--- config.mk ---
export PLATFORM = asap7
export DESIGN_NAME = fetch_sequencer
export DESIGN_NICKNAME = d
export VERILOG_FILES = /design/src/rtl/cpu_seq_pkg.sv /design/src/rtl/fetch_sequencer.sv
export SDC_FILE = /design/constraint.sdc
export NUM_CORES = 1
export LEC_CHECK = 0
export ABC_AREA = 1
export BUFFER_PORTS_ARGS = -buffer_cell BUFx4_ASAP7_75t_R
export CAP_MARGIN = 5
export CORE_ASPECT_RATIO = 0.8
export CORE_MARGIN = 1
export CORE_UTILIZATION = 43
export CORNER = BC
export DETAILED_ROUTE_END_ITERATION = 7
export GPL_ROUTABILITY_DRIVEN = 0
export PLACE_DENSITY = 0.68
export SYNTH_ARGS = -nofsm -noshare
export SYNTH_HDL_FRONTEND = slang
export SYNTH_SLANG_ARGS = --single-unit
--- constraint.sdc ---
# times in ps, capacitances in fF
create_clock -name clk -period 210 [get_ports clk]
set_input_delay 10.5 -clock clk [delete_from_list [all_inputs] [get_ports clk]]
set_output_delay 10.5 -clock clk [all_outputs]
set_load 1 [all_outputs]
--- src/rtl/cpu_seq_pkg.sv ---
// Shared definitions for the instruction fetch sequencer: state encoding,
// opcode classes, the HALT opcode and load-destination select codes.
package cpu_seq_pkg;

    typedef enum logic [2:0] {
        FETCH   = 3'd0,
        DECODE  = 3'd1,
        OPERAND = 3'd2,
        EXECUTE = 3'd3,
        HALT    = 3'd4
    } seq_state_t;

    localparam logic [1:0] CLS_IMPLIED = 2'b00;
    localparam logic [1:0] CLS_LOAD    = 2'b01;
    localparam logic [1:0] CLS_JUMP    = 2'b10;
    localparam logic [1:0] CLS_SPECIAL = 2'b11;

    localparam logic [7:0] OPC_HALT = 8'hFF;

    localparam logic [1:0] DST_ACC   = 2'b00;
    localparam logic [1:0] DST_X     = 2'b01;
    localparam logic [1:0] DST_Y     = 2'b10;
    localparam logic [1:0] DST_FLAGS = 2'b11;

    function automatic logic [1:0] opc_class(input logic [7:0] opc);
        return opc[7:6];
    endfunction

    function automatic logic has_operand(input logic [7:0] opc);
        return (opc[7:6] == CLS_LOAD) || (opc[7:6] == CLS_JUMP);
    endfunction

endpackage

--- src/rtl/fetch_sequencer.sv ---
// Multi-cycle instruction fetch/decode sequencer: fetches an opcode, optionally
// an operand byte, and issues single-cycle register-file strobes.
module fetch_sequencer
    import cpu_seq_pkg::*;
#(
    parameter int TIMEOUT = 15
) (
    input  logic       clk,
    input  logic       reset,
    input  logic       run,
    output logic       mem_req,
    input  logic       mem_ack,
    input  logic [7:0] mem_rdata,
    output logic       ir_write,
    output logic       pc_inc,
    output logic       pc_write,
    output logic       acc_write,
    output logic       x_write,
    output logic       y_write,
    output logic       flags_write,
    output logic [7:0] operand,
    output logic       halted,
    output logic       bus_err
);

    localparam int CNT_W = (TIMEOUT < 2) ? 1 : $clog2(TIMEOUT + 1);
    localparam logic [CNT_W-1:0] WAIT_LAST = CNT_W'(TIMEOUT - 1);

    seq_state_t       state;
    seq_state_t       state_nxt;
    logic [7:0]       opcode;
    logic [CNT_W-1:0] wait_cnt;
    logic             armed;
    logic             timeout;
    logic             stall;

    // armed holds off the very first request until one clock edge after reset
    always_ff @(posedge clk or posedge reset) begin
        if (reset) begin
            state    <= FETCH;
            armed    <= 1'b0;
            wait_cnt <= '0;
            bus_err  <= 1'b0;
            operand  <= 8'h00;
        end else begin
            state <= state_nxt;
            armed <= 1'b1;
            if (stall && !timeout)
                wait_cnt <= wait_cnt + CNT_W'(1);
            else
                wait_cnt <= '0;
            if (timeout)
                bus_err <= 1'b1;
            if (state == OPERAND && mem_ack)
                operand <= mem_rdata;
        end
    end

    always_ff @(posedge clk) begin
        if (ir_write)
            opcode <= mem_rdata;
    end

    always_comb begin
        state_nxt   = state;
        mem_req     = 1'b0;
        ir_write    = 1'b0;
        pc_inc      = 1'b0;
        pc_write    = 1'b0;
        acc_write   = 1'b0;
        x_write     = 1'b0;
        y_write     = 1'b0;
        flags_write = 1'b0;
        stall       = 1'b0;
        timeout     = 1'b0;

        case (state)
            FETCH: begin
                mem_req = run && armed;
                if (mem_req && mem_ack) begin
                    ir_write  = 1'b1;
                    pc_inc    = 1'b1;
                    state_nxt = DECODE;
                end
            end
            DECODE: begin
                if (opcode == OPC_HALT)
                    state_nxt = HALT;
                else if (has_operand(opcode))
                    state_nxt = OPERAND;
                else
                    state_nxt = FETCH;
            end
            OPERAND: begin
                mem_req = 1'b1;
                if (mem_ack) begin
                    pc_inc    = 1'b1;
                    state_nxt = EXECUTE;
                end
            end
            EXECUTE: begin
                if (opc_class(opcode) == CLS_LOAD) begin
                    case (opcode[1:0])
                        DST_ACC:   acc_write   = 1'b1;
                        DST_X:     x_write     = 1'b1;
                        DST_Y:     y_write     = 1'b1;
                        DST_FLAGS: flags_write = 1'b1;
                        default:   acc_write   = 1'b0;
                    endcase
                end else if (opc_class(opcode) == CLS_JUMP) begin
                    pc_write = 1'b1;
                end
                state_nxt = FETCH;
            end
            HALT: begin
                state_nxt = HALT;
            end
            default: begin
                state_nxt = FETCH;
            end
        endcase

        // An unanswered request that exhausts its budget overrides the FSM.
        stall = mem_req && !mem_ack;
        if (stall && wait_cnt == WAIT_LAST) begin
            timeout   = 1'b1;
            state_nxt = HALT;
        end
    end

    assign halted = (state == HALT);

endmodule

--- asap7_excerpts/config.mk ---
# From asap7/config.mk (excerpt)
# The design's config.mk overrides what is set with ?=.
export DONT_USE_CELLS          = *x1p*_ASAP7* *xp*_ASAP7*
export DONT_USE_CELLS          += SDF* ICG*
export IO_PLACER_H             ?= M4
export IO_PLACER_V             ?= M5
export PLACE_DENSITY ?= 0.60
export MIN_ROUTING_LAYER       ?= M2
export MIN_CLK_ROUTING_LAYER   ?= M4
export MAX_ROUTING_LAYER       ?= M7
--- asap7_excerpts/tech.lef ---
# From asap7/lef/asap7_tech_1x_201209.lef (excerpt)
LAYER M1
  TYPE ROUTING ;
  DIRECTION VERTICAL ;
  PITCH 0.036 ;
  WIDTH 0.018 ;
END M1
LAYER M2
  TYPE ROUTING ;
  DIRECTION HORIZONTAL ;
  WIDTH 0.018 ;
  PITCH 0.045 0.036 ;
END M2
LAYER M3
  TYPE ROUTING ;
  DIRECTION VERTICAL ;
  PITCH 0.036 ;
  WIDTH 0.018 ;
END M3
LAYER M4
  TYPE ROUTING ;
  DIRECTION HORIZONTAL ;
  PITCH 0.048 ;
  WIDTH 0.024 ;
END M4
LAYER M5
  TYPE ROUTING ;
  DIRECTION VERTICAL ;
  PITCH 0.048 ;
  WIDTH 0.024 ;
END M5
LAYER M6
  TYPE ROUTING ;
  DIRECTION HORIZONTAL ;
  PITCH 0.064 ;
  WIDTH 0.032 ;
END M6
LAYER M7
  TYPE ROUTING ;
  DIRECTION VERTICAL ;
  PITCH 0.064 ;
  WIDTH 0.032 ;
  TYPE ROUTING ;
  DIRECTION VERTICAL ;
END M7
# From asap7/lef/asap7sc7p5t_28_R_1x_220121a.lef (excerpt)
SITE asap7sc7p5t
  CLASS CORE ;
  SIZE 0.054 BY 0.270 ;
END asap7sc7p5t
--- asap7_excerpts/setRC.tcl ---
# From asap7/setRC.tcl (excerpt)
# kohm/um and fF/um, for estimates until the routed wires are extracted.
set_layer_rc -layer M2 -resistance 4.62311E-02 -capacitance 1.84542E-01
set_layer_rc -layer M3 -resistance 3.63251E-02 -capacitance 1.53955E-01
set_layer_rc -layer M4 -resistance 2.03083E-02 -capacitance 1.89434E-01
set_layer_rc -layer M5 -resistance 1.93005E-02 -capacitance 1.71593E-01
set_layer_rc -layer M6 -resistance 1.18619E-02 -capacitance 1.76146E-01
set_layer_rc -layer M7 -resistance 1.25311E-02 -capacitance 1.47030E-01
set_wire_rc -signal -resistance 3.23151E-02 -capacitance 1.73323E-01
set_wire_rc -clock -resistance 5.13971E-02 -capacitance 1.44549E-01
--- asap7_excerpts/cells.lib ---
/* Excerpt of the cell library that the flow read, with its values unchanged. It holds, for a
   selection of cell families, the type with the most total area after synthesis of run 1. Some
   cells of the worst setup path after synthesis of run 1 are included. Some of that path's arcs
   have their delay table, with only the index points near the path's slews and loads. Of an arc's
   conditions, only those that set its delay on the path are kept. Further tables are examples, with
   their first few index points only. All files have the units and conditions of the first. Other
   cells, attributes and tables are omitted. */
/* asap7/lib/NLDM/asap7sc7p5t_AO_RVT_FF_nldm_211120.lib.gz */
library (asap7sc7p5t_AO_RVT_FF_nldm_211120) {
  delay_model : table_lookup;
  capacitive_load_unit (1,ff);
  leakage_power_unit : "1pW";
  time_unit : "1ps";
  voltage_unit : "1V";
  nom_temperature : 0;
  nom_voltage : 0.77;
  operating_conditions (PVT_0P77V_0C) {
    process : 1;
    temperature : 0;
    voltage : 0.77;
  }
  lu_table_template (delay_template_7x7_x1) {
    variable_1 : input_net_transition;
    variable_2 : total_output_net_capacitance;
  }
  cell (AOI21x1_ASAP7_75t_R) {
    area : 0.11664;
    leakage_power () {
      value : 80.7926;
    }
    pin (Y) {
      direction : output;
      function : "(!A1 * !B) + (!A2 * !B)";
      timing () {
        related_pin : "B";
        timing_sense : negative_unate;
        timing_type : combinational;
        when : "(A1 * !A2)";
        cell_rise (delay_template_7x7_x1) {
          index_1 ("5, 10");
          index_2 ("0.36, 0.72, 1.44");
          values ( \
            "6.58224, 7.57425, 9.47029", \
            "8.05003, 9.04459, 10.9626" \
          );
        }
      }
    }
    pin (A1) {
      direction : input;
      capacitance : 1.23979;
    }
    pin (A2) {
      direction : input;
      capacitance : 1.08977;
    }
    pin (B) {
      direction : input;
      capacitance : 1.24162;
    }
  }
}
/* asap7/lib/NLDM/asap7sc7p5t_INVBUF_RVT_FF_nldm_220122.lib.gz */
library (asap7sc7p5t_INVBUF_RVT_FF_nldm_211120) {
  lu_table_template (delay_template_7x7_x1) {
    variable_1 : input_net_transition;
    variable_2 : total_output_net_capacitance;
  }
  cell (BUFx12f_ASAP7_75t_R) {
    area : 0.26244;
    pin (Y) {
      direction : output;
      function : "A";
      timing () {
        related_pin : "A";
        timing_sense : positive_unate;
        timing_type : combinational;
        cell_rise (delay_template_7x7_x1) {
          index_1 ("20, 40, 80");
          index_2 ("11.52, 23.04");
          values ( \
            "17.655, 20.8807", \
            "21.0962, 24.3763", \
            "25.5927, 28.9187" \
          );
        }
      }
    }
    pin (A) {
      direction : input;
      capacitance : 2.60175;
    }
  }
}
/* asap7/lib/NLDM/asap7sc7p5t_SIMPLE_RVT_FF_nldm_211120.lib.gz */
library (asap7sc7p5t_SIMPLE_RVT_FF_nldm_250407) {
  lu_table_template (delay_template_7x7) {
    variable_1 : input_net_transition;
    variable_2 : total_output_net_capacitance;
  }
  power_lut_template (power_template_7x7) {
    variable_1 : input_transition_time;
    variable_2 : total_output_net_capacitance;
  }
  cell (NAND2x1_ASAP7_75t_R) {
    area : 0.08748;
    cell_leakage_power : 73.0228;
    leakage_power () {
      value : 73.0228;
    }
    pin (Y) {
      direction : output;
      function : "(!A) + (!B)";
      internal_power () {
        related_pin : "B";
        rise_power (power_template_7x7) {
          index_1 ("5, 10");
          index_2 ("0.72, 1.44, 2.88");
          values ( \
            "0.258992, 0.283162, 0.305277", \
            "0.236216, 0.257186, 0.281577" \
          );
        }
      }
    }
    pin (A) {
      direction : input;
      capacitance : 1.07898;
    }
    pin (B) {
      direction : input;
      capacitance : 1.08055;
    }
  }
  cell (NOR2x1_ASAP7_75t_R) {
    area : 0.08748;
    cell_leakage_power : 45.8729;
    leakage_power () {
      value : 45.8729;
    }
    pin (Y) {
      direction : output;
      function : "(!A * !B)";
    }
    pin (A) {
      direction : input;
      capacitance : 1.08944;
    }
    pin (B) {
      direction : input;
      capacitance : 1.10419;
    }
  }
  cell (NOR2x2_ASAP7_75t_R) {
    area : 0.1458;
    pin (Y) {
      direction : output;
      function : "(!A * !B)";
      timing () {
        related_pin : "B";
        timing_sense : negative_unate;
        timing_type : combinational;
        cell_fall (delay_template_7x7) {
          index_1 ("10, 20, 40");
          index_2 ("1.44, 2.88, 5.76");
          values ( \
            "7.20706, 9.18673, 12.7118", \
            "8.93499, 11.553, 15.7468", \
            "11.2469, 14.6501, 20.1329" \
          );
        }
      }
    }
    pin (A) {
      direction : input;
      capacitance : 2.10831;
    }
    pin (B) {
      direction : input;
      capacitance : 2.22658;
    }
  }
}
/* asap7/lib/NLDM/asap7sc7p5t_SEQ_RVT_FF_nldm_220123.lib */
library (asap7sc7p5t_SEQ_RVT_FF_nldm_220123) {
  lu_table_template (delay_template_7x7) {
    variable_1 : input_net_transition;
    variable_2 : total_output_net_capacitance;
  }
  power_lut_template (passive_power_template_7x1) {
    variable_1 : input_transition_time;
  }
  cell (DFFASRHQNx1_ASAP7_75t_R) {
    area : 0.37908;
    leakage_power () {
      value : 190.671;
    }
    pin (QN) {
      direction : output;
      function : "IQN";
      timing () {
        related_pin : "CLK";
        timing_sense : non_unate;
        timing_type : rising_edge;
        cell_fall (delay_template_7x7) {
          index_1 ("5, 10");
          index_2 ("1.44, 2.88, 5.76, 11.52");
          values ( \
            "40.4407, 46.7566, 56.3899, 71.9257", \
            "41.9779, 48.2945, 57.9249, 73.4601" \
          );
        }
      }
    }
    pin (CLK) {
      direction : input;
      capacitance : 0.503152;
      internal_power () {
        when : "(!D * !RESETN * !SETN * !QN)";
        rise_power (passive_power_template_7x1) {
          index_1 ("5, 10");
          values ( \
            "0.3345, 0.32966" \
          );
        }
      }
    }
    pin (D) {
      direction : input;
      capacitance : 0.623429;
    }
    pin (RESETN) {
      direction : input;
      capacitance : 0.802909;
    }
    pin (SETN) {
      direction : input;
      capacitance : 1.16446;
    }
    ff (IQN,IQNN) {
      clear : "!SETN";
      clocked_on : "CLK";
      next_state : "!D";
      preset : "!RESETN";
    }
  }
}
# The excerpt's cells in the synthesized netlist of run 1
# cell count total_area_um2
set synth_cell_usage {}
lappend synth_cell_usage {DFFASRHQNx1 17 6.444}
lappend synth_cell_usage {NAND2x1 23 2.012}
lappend synth_cell_usage {NOR2x1 21 1.837}
lappend synth_cell_usage {AOI21x1 12 1.400}
lappend synth_cell_usage {NOR2x2 3 0.437}
lappend synth_cell_usage {BUFx12f 1 0.262}
lappend synth_cell_usage {{other types (16)} 66 7.159}
lappend synth_cell_usage {total 143 19.552}

# Cell delays on the worst setup path before layout of run 1
# No wires, ideal clock.
dict set report synth_path_start {
  path_type {reg2reg}
  launch_clock_arrival_ps 0.0
}
# cell pins edges in_slew_ps load_cap_fF cell_delay_ps t_out_ps
set synth_path_arcs {}
lappend synth_path_arcs {DFFASRHQNx1 CLK->QN rise->fall 0.0 4.75 51.5 51.5}
lappend synth_path_arcs {NAND2x2 B->Y fall->rise 35.7 5.48 21.2 72.7}
lappend synth_path_arcs {NOR2x2 B->Y rise->fall 26.3 3.46 13.5 86.1}
lappend synth_path_arcs {NAND2x2 B->Y fall->rise 15.3 9.23 20.5 106.7}
lappend synth_path_arcs {BUFx12f A->Y rise->rise 32.6 13.16 20.3 127.0}
lappend synth_path_arcs {NOR2x2 B->Y rise->fall 12.0 1.24 7.3 134.2}
lappend synth_path_arcs {AOI21x1 B->Y fall->rise 7.1 0.62 7.9 142.2}
dict set report synth_capture {
  t_arrival_ps 142.2
  required_time_ps 195.0
  setup_slack_ps 52.8
}

==> qor.csv, run 1 <==
stage,metric,value,unit
clocking,clk_latency,38,ps
clocking,tritoncts,done,
floorplan,die-area,76.6,um2
drt,wl_m2,124,um
timing,worstMarginPinSlew,106,ps
global_route,grt_pass1_wl,573,um
outcome,status,"finished, final reports clean",
finish,multi_input_area,9.19,um2
setup_path,worst-path-max-fanout,5,
timing,fmax,5.15,GHz
floorplan,die_w,9.54,um
floorplan,rows,22,
global_route,grt_max_degree,18,
finish,ff_latch_area,8.78,um2
timing,hold_viol_final,0,
synth,netlist_area,19.6,um2
drt,ant_nets,0,
clocking,cts_inserted_buffers,3,
clocking,h-tree-depth,1,
synth,synthCells,143,
power_and_ir_drop,ir_worst_vdd,9.05,mV
synth,seq_area_frac_synth,44.9,%
place,dp_hpwl,251,um
timing,rsz0062_at_grt,false,
place,portBuffers,29,
setup_path,worstPathArrival,184,ps
drt,drtIter0Drc,15,
timing,period_share,92.4,%
synth,syn_avg_cell_area,0.137,um2
clocking,root_buffer,BUFx2,
finish,n_fill_cell,244,
finish,diodes,0,
setup_path,end_kind,output pin,
power_and_ir_drop,powerDensity,29500,nW/um2
timing,finalSetupViolations,0,
timing,fin_setup_tns,0,ps
clocking,clockBufferDepth,2,
setup_path,critical_path_class,reg -> out,
synth,yosys_warnings,1,
finish,fin_nets,228,
setup_path,crit_required,200,ps
synth,synth_seq_cells,25,
finish,syn_to_final_growth,35.6,%
timing,fin_skew,4.57,ps
setup_path,cp-start-kind,flip-flop,
drt,totalWireLength,327,um
drt,viasPerCell,5.34,
worst_hold_path,worstHoldPathType,in -> reg,
clocking,cts_sinks,25,
synth,yosysUniqueCellTypes,22,
clocking,clkTransAtPathRegs,34,ps
timing,final.min_clock_period,194,ps
finish,drive_gt1_share,34.0,%
run,max-cap-violations,0,
drt,m3WireLength,163,um
floorplan,boundaryPins,30,
floorplan,die_h,8.03,um
global_route,grt_pass1_vias,1368,
drt,first_pass_iters,2,
finish,layout_common_cells,"BUFx4, BUFx2, INVx1, NAND2x1, NOR2x1",
power_and_ir_drop,static-leakage-power,14.2,nW
drt,wl_m4,19,um
global_route,track_usage,5.79,%
drt,wire_per_inst,1.26,um
drt,drc,0,
power_and_ir_drop,power.total,782,uW
floorplan,core-area,44.6,um2
global_route,grt-ovfl-total,0,
drt,vias,1383,
timing,slew_headroom,66.9,%
floorplan,initial_core_util,43.9,%
timing,maxSlewViolCount,0,
finish,layout_commonest_cell,BUFx4,
registers in the layout, indices dropped and copies added (netlist names):
register,count
state,3
wait_cnt,4
bus_err,1
opcode,8
operand,8
armed,1
layout make-up:
type                       instances  area share, %
multi-input combinational         91           34.7
sequential                        25           33.1
timing repair buffer              54           18.2
tap                               44           4.84
inverter                          23           3.80
tie                               18           2.97
clock buffer                       4           2.48
critical path, cell delays in order (launching register included):
cell         delay (ps)
DFFASRHQNx1          50
BUFx3                21
INVx1                 7
AND3x1               26
AND4x1               24
BUFx4                18
worst paths after layout:
check,start,endpoint,slack [ps],cells after the start
max,state[1],x_write,16,5
min,mem_rdata[2],opcode[2],2,4
max reg2reg,state[2],operand[7],29,5
min reg2reg,bus_err,bus_err,38,1
max in group asynchronous,reset,state[1],179,3
min in group asynchronous,reset,operand[6],9,3
per-stage QoR:
| stage | utilization [%] | setup WS [ps] | instance area, um2 | std cells | hold slack, ps |
|---|---|---|---|---|---|
| 6_report | 59.5 | 16.0 | 26.5 | 259 | 1.54 |
| 5_1_grt | 59.5 | 6.69 | 26.5 | 259 | 0.384 |
| 4_1_cts | 58.6 | 2.38 | 26.1 | 254 | 0.0489 |
| 3_5_place_dp | 53.8 | 32.6 | 24.0 | 230 | 30.6 |
| 3_3_place_gp | 53.8 | 36.6 | 24.0 | 230 | 30.4 |
| 2_1_floorplan | - | 52.8 | 20.3 | 160 | 10.5 |
report_power, final:
part           internal (mW)  switching [mW]
clock network         0.0831          0.0576
registers              0.267          0.0652
logic                  0.163           0.146
cell families (layout without fill, tap and decap cells):
kind of cell / count (synthesis) / in the layout / synth area share [%]
other: 1 / 18 / 0.224
AOI/OAI and AO/OA: 22 / 22 / 12.2
xor gates and xnor gates: 3 / 3 / 2.46
DFF: 25 / 25 / 44.9
and+or+nand+nor: 66 / 66 / 32.3
buffers and inverters: 26 / 81 / 7.98
routing by layer:
metal	vias to the layer above	part of all wire, %	track usage, %
M1	565	-	-
M2	729	38	12.4
M3	67	50	11.5
M4	22	5.8	1.31
M5	0	6.1	3.15
M6	0	0	0
M7	-	0	0
synthesized netlist by cell type:
library cell / n / area [um2]
INVx1: 23 / 1.01
NAND2x1: 23 / 2.01
NOR2x1: 21 / 1.84
DFFASRHQNx1: 17 / 6.44
AOI21x1: 12 / 1.40
AO21x1: 8 / 0.700
DFFHQNx1: 8 / 2.33
AND3x1: 7 / 0.612
AND2x2: 3 / 0.262
AND4x1: 3 / 0.306
NOR2x2: 3 / 0.437
BUFx6f: 2 / 0.292
NAND2x2: 2 / 0.292
NAND3x1: 2 / 0.321
XOR2x2: 2 / 0.321
AND2x4: 1 / 0.146
AOI211x1: 1 / 0.175
BUFx12f: 1 / 0.262
OA21x2: 1 / 0.102
OR2x2: 1 / 0.0875
TIEHIx1: 1 / 0.0437
XNOR2x2: 1 / 0.160
repair_timing:
item / in CTS / in global routing
hold buffers: 18 / 5
endpoints found under the setup margin: 1 / 1
gates resized for setup: 0 / 1
setup buffers: 2 / 0
hold endpoints to repair: 35 / 5
(Power assumes the default switching activity.)
==> inputs of run 2 (changes only) <==
--- a/config.mk
+++ b/config.mk
@@ -5,7 +5,6 @@
 export SDC_FILE = /design/constraint.sdc
 export NUM_CORES = 1
 export LEC_CHECK = 0
-export ABC_AREA = 1
 export BUFFER_PORTS_ARGS = -buffer_cell BUFx4_ASAP7_75t_R
 export CAP_MARGIN = 5
 export CORE_ASPECT_RATIO = 0.8
@@ -14,7 +13,7 @@
 export CORNER = BC
 export DETAILED_ROUTE_END_ITERATION = 7
 export GPL_ROUTABILITY_DRIVEN = 0
-export PLACE_DENSITY = 0.68
+export PLACE_DENSITY = 0.69
 export SYNTH_ARGS = -nofsm -noshare
 export SYNTH_HDL_FRONTEND = slang
 export SYNTH_SLANG_ARGS = --single-unit
==> qor.csv, run 2 <==
stage,metric,value,unit
outcome,status,"finished, final reports clean",
finish,drive_gt1_share,43.3,%
synth,seq_area_frac_synth,51.6,%
clocking,clockBufferDepth,2,
timing,worstMarginPinSlew,109,ps
setup_path,worstPathArrival,190,ps
drt,drc,0,
synth,ys.flop_type,DFFASRHQNx1,
setup_path,cp_num_buf_inv,3,
setup_path,cp-start-kind,flip-flop,
timing,hold_viol_final,0,
synth,synth_area_leaders,"DFFASRHQNx1, DFFHQNx1, OA21x2",
floorplan,initial_core_util,45.2,%
setup_path,max_stage_delay,53,ps
global_route,grt_max_degree,18,
clocking,clkTransAtPathRegs,29,ps
synth,synthTopCellsByCount,"INVx1, DFFASRHQNx1, OA21x2",
place,portBuffers,29,
setup_path,cp_cell_sequence,"BUFx3, INVx1, AND5x1, AND3x1, BUFx4",
timing,fin_skew,2.69,ps
timing,fmax,5.00,GHz
finish,layout_commonest_cell,BUFx4,
global_route,grt-ovfl-total,0,
timing,final.min_clock_period,200,ps
drt,ant_nets,0,
synth,syn_avg_cell_area,0.141,um2
drt,wl_m2,123,um
drt,viasPerCell,5.54,
clocking,cts_inserted_buffers,3,
floorplan,die_h,7.63,um
drt,vias,1258,
floorplan,boundaryPins,30,
synth,synth.most_common_cell,INVx1,
power_and_ir_drop,powerDensity,30100,nW/um2
power_and_ir_drop,power.total,704,uW
global_route,grt_pass1_vias,1237,
finish,top_regs,"opcode x8, operand x8, wait_cnt x4",
setup_path,crit_required,200,ps
synth,synthArstFlopShare,68.0,%
floorplan,rows,20,
drt,first_pass_iters,2,
global_route,track_usage,6.18,%
finish,fin_nets,200,
drt,wl_m4,28,um
setup_path,slowest_stage,DFFASRHQNx1,
setup_path,critPathTopFamily,simple AND/OR/NAND/NOR gates,
timing,fin_setup_tns,0,ps
synth,yosys_warnings,1,
finish,layout_common_cells,"BUFx4, INVx1, TIEHIx1, DFFASRHQNx1, OA21x2",
place,dp_hpwl,238,um
timing,whs,0.952,ps
run,max-cap-violations,0,
drt,m3WireLength,153,um
finish,diodes,0,
clocking,tritoncts,done,
worst_hold_path,worstHoldPathType,in -> async,
clocking,cts_sinks,25,
timing,period_share,95.3,%
synth,synth_seq_cells,25,
drt,wire_per_inst,1.41,um
synth,yosysTopAreaCell,DFFASRHQNx1,
power_and_ir_drop,ir_worst_vdd,6.07,mV
synth,netlist_area,17.0,um2
drt,dr.max_layer_used,M5,
clocking,root_buffer,BUFx2,
timing,maxSlewViolCount,0,
synth,synthCells,121,
finish,syn_to_final_growth,37.6,%
setup_path,worst-path-max-fanout,4,
drt,totalWireLength,319,um
synth,yosysUniqueCellTypes,24,
setup_path,end_kind,output pin,
finish,n_fill_cell,210,
floorplan,core-area,37.6,um2
global_route,grt_pass1_wl,535,um
finish,utilization,62.2,%
floorplan,die-area,68.9,um2
clocking,h-tree-depth,1,
timing,finalSetupViolations,0,
timing,slew_headroom,66.0,%
timing,rsz0062_at_grt,false,
clocking,clk_latency,36,ps
synth,synth.top_cell.area_share,37.9,%
floorplan,die_w,9.03,um
drt,drtIter0Drc,20,
power_and_ir_drop,static-leakage-power,13.2,nW
setup_path,critical_path_class,reg -> out,
[run 2: area by class of cell]
cell class / count / area (um2) / share of cell area (%)
clock buffer: 4 / 0.292 / 1.25
inverter: 23 / 1.04 / 4.42
multi-input combinational: 69 / 6.87 / 29.3
sequential: 25 / 8.78 / 37.5
tap: 40 / 1.17 / 4.98
tie: 18 / 0.787 / 3.36
timing repair buffer: 48 / 4.49 / 19.2
[run 2: final timing paths]
check | from | endpoint | slack, ps | cells past startpoint
worst max-delay path | state[0] | flags_write | 10 | 5
worst min-delay path | reset | wait_cnt[1] | 1 | 2
worst max register to register | state[0] | state[2] | 39 | 5
worst min register to register | bus_err | bus_err | 37 | 1
max in group asynchronous | reset | bus_err | 190 | 2
min in group clk | mem_rdata[5] | operand[5] | 3 | 3
[run 2: worst register-to-register path, stage by stage (launching register included)]
cell,delay (ps)
DFFASRHQNx1,53
BUFx3,19
BUFx3,15
OR4x1,23
OR5x1,36
NAND3x1,15
[run 2: cell families (layout without fill, tap and decap cells)]
| family | count (synthesis) | count (layout) | synth area share, % |
|---|---|---|---|
| xor gates and xnor gates | 2 | 2 | 1.89 |
| and+or+nand+nor | 46 | 46 | 25.7 |
| DFF | 25 | 25 | 51.6 |
| AOI/OAI and AO/OA | 21 | 21 | 12.7 |
| other | 1 | 18 | 0.257 |
| buffers and inverters | 26 | 75 | 7.88 |
[run 2: per-layer routing]
| metal | vias up | global-route usage, % |
|---|---|---|
| M7 | - | 0 |
| M6 | 0 | 0 |
| M5 | 0 | 2.09 |
| M4 | 22 | 3.18 |
| M3 | 58 | 12.4 |
| M2 | 671 | 12.8 |
| M1 | 507 | - |
[run 2: what timing repair did]
action,4_1_cts,5_1_grt
resized for setup,1,0
hold endpoints to repair,18,0
pin swaps,1,1
setup buffers,4,5
endpoints found under the setup margin,1,1
hold buffers,9,0
[run 2: through the flow]
stage	area, um2	setup slack, ps	cells
after floorplan	17.8	39.2	138
after global placement	21.7	23.3	205
after global routing	23.4	4.10	227
final	23.4	9.90	227
after CTS	23.0	1.33	222
after detailed placement	21.7	21.8	205
[run 2: report_power, final]
part,switching [mW],leakage [nW],internal [mW]
sequential,0.0564,3.14,0.266
combinational,0.114,9.93,0.190
clock,0.0523,0.174,0.0256
==> inputs of run 3 (changes only) <==
--- a/config.mk
+++ b/config.mk
@@ -5,6 +5,7 @@
 export SDC_FILE = /design/constraint.sdc
 export NUM_CORES = 1
 export LEC_CHECK = 0
+export ABC_AREA = 1
 export BUFFER_PORTS_ARGS = -buffer_cell BUFx4_ASAP7_75t_R
 export CAP_MARGIN = 5
 export CORE_ASPECT_RATIO = 0.8
@@ -13,7 +14,8 @@
 export CORNER = BC
 export DETAILED_ROUTE_END_ITERATION = 7
 export GPL_ROUTABILITY_DRIVEN = 0
-export PLACE_DENSITY = 0.69
+export GPL_TIMING_DRIVEN = 0
+export PLACE_DENSITY = 0.68
 export SYNTH_ARGS = -nofsm -noshare
 export SYNTH_HDL_FRONTEND = slang
 export SYNTH_SLANG_ARGS = --single-unit
==> constraint.sdc (replaced) <==
# times in ps, capacitances in fF
create_clock -name clk -period 210 [get_ports clk]
set_input_delay 10.5 -clock clk [delete_from_list [all_inputs] [get_ports clk]]
set_output_delay 10.5 -clock clk [all_outputs]
set_load 5 [all_outputs]
==> qor.csv, run 3 (synthesized netlist as in run 1, its figures left out) <==
stage,metric,value,unit
clocking,clkTransAtPathRegs,30,ps
timing,fin_skew,2.78,ps
clocking,root_buffer,BUFx2,
setup_path,cp_cell_sequence,"INVx1, AND3x1, AND4x1, BUFx4",
finish,n_fill_cell,234,
power_and_ir_drop,seqPwrFrac,42.7,%
global_route,grt_pass1_wl,560,um
timing,fmax,5.12,GHz
finish,diodes,0,
clocking,cts_inserted_buffers,3,
place,portBuffers,29,
setup_path,critPathTopFamily,flip-flops,
setup_path,cp_num_buf_inv,2,
floorplan,die_h,8.03,um
clocking,clockBufferDepth,2,
clocking,tritoncts,done,
drt,first_pass_iters,2,
setup_path,worst-path-max-fanout,5,
global_route,grt-ovfl-total,0,
setup_path,worstPathArrival,185,ps
setup_path,critical_path_class,reg -> out,
timing,slew_headroom,65.4,%
drt,wire_per_inst,1.29,um
power_and_ir_drop,ir_worst_vdd,8.87,mV
setup_path,ff2ff_path_depth,6,
timing,period_share,92.9,%
finish,top_regs,"opcode x8, operand x8, wait_cnt x4",
drt,ant_nets,0,
drt,totalWireLength,327,um
power_and_ir_drop,powerDensity,29800,nW/um2
setup_path,slowest_stage,DFFASRHQNx1,
power_and_ir_drop,switching_share,40.4,%
drt,drtIter0Drc,6,
finish,layout_commonest_cell,BUFx4,
clocking,cts-resized-gates,0,
timing,hold_viol_final,0,
global_route,track_usage,5.70,%
finish,fin_nets,222,
floorplan,rows,22,
floorplan,die-area,76.6,um2
setup_path,crit_required,200,ps
finish,utilization,58.3,%
finish,layout_common_cells,"BUFx4, INVx1, NAND2x1, NOR2x1, BUFx2",
place,dp_hpwl,256,um
timing,whs,0.540,ps
clocking,h-tree-depth,1,
timing,finalSetupViolations,0,
global_route,grt_pass1_vias,1324,
floorplan,die_w,9.54,um
finish,drive_gt1_share,31.6,%
clocking,cts_setup_buffers,0,
clocking,ctsHoldBuffers,14,
floorplan,initial_core_util,43.9,%
setup_path,cp-start-kind,flip-flop,
power_and_ir_drop,static-leakage-power,14.2,nW
outcome,status,"finished, final reports clean",
power_and_ir_drop,p_comb_share,47.0,%
drt,vias,1328,
global_route,grt_max_degree,18,
floorplan,boundaryPins,30,
power_and_ir_drop,power_switching,313,uW
setup_path,reg2reg_from,state[2],
power_and_ir_drop,pwr-share-clk,10.3,%
timing,maxSlewViolCount,0,
setup_path,max_stage_delay,58,ps
timing,rsz0062_at_grt,false,
finish,syn_to_final_growth,33.0,%
timing,final.min_clock_period,195,ps
clocking,clk_latency,36,ps
timing,setup_slack,14.9,ps
timing,fin_setup_tns,0,ps
setup_path,end_kind,output pin,
setup_path,reg2reg_slack,34,ps
run,max-cap-violations,0,
worst_hold_path,worstHoldPathType,in -> async,
clocking,cts_sinks,25,
timing,worstMarginPinSlew,111,ps
power_and_ir_drop,power.total,774,uW
drt,viasPerCell,5.25,
floorplan,core-area,44.6,um2
power_and_ir_drop,intPower,462,uW
setup_path,r2r-end,operand[1],
drt,drc,0,
place,dp_slack,41.5,ps
==> run 3: stage by stage <==
step / area [um2] / cells
4_1_cts: 25.9 / 251
3_5_place_dp: 24.5 / 233
2_1_floorplan: 20.3 / 160
6_report: 26.0 / 253
3_3_place_gp: 24.5 / 233
5_1_grt: 26.0 / 253
==> run 3: how the worst max path moves through the flow <==
| stage | from | to | slack, ps | cells past startpoint |
|---|---|---|---|---|
| floorplan | state[2] | operand[0] | 53 | 6 |
| global placement | state[2] | operand[0] | 43 | 6 |
| detailed placement | state[2] | operand[1] | 42 | 6 |
| CTS | state[0] | x_write | 14 | 4 |
| global route | state[0] | x_write | 9 | 4 |
| finish | state[0] | x_write | 15 | 4 |
==> run 3: layer usage <==
layer  GRT usage, %  routed length (um)  up-vias
M1                -                   -      553
M3             11.3                 158       49
M7                0                   0        -
M4             1.52                  13       22
M6                0                   0        0
M2             12.2                 134      704
M5             2.81                  20        0
==> run 3: final cells by class <==
type	count	area, um2	area share (%)
tie cells	18	0.787	3.03
well taps	44	1.28	4.94
inverters	23	1.01	3.87
clock buffers	4	0.292	1.12
repair buffers	45	4.13	15.9
plain buffers	3	0.554	2.13
multi-input cells	91	9.17	35.3
flip-flops and latches	25	8.78	33.8
==> run 3: power groups by stage <==
stage                     registers [mW]  clock network [mW]  logic, mW
final                              0.330              0.0796      0.364
after global routing               0.335              0.0860      0.381
after CTS                          0.331              0.0826      0.366
after detailed placement           0.337                   0      0.359
after global placement             0.335                   0      0.355
after floorplan                    0.331                   0      0.276
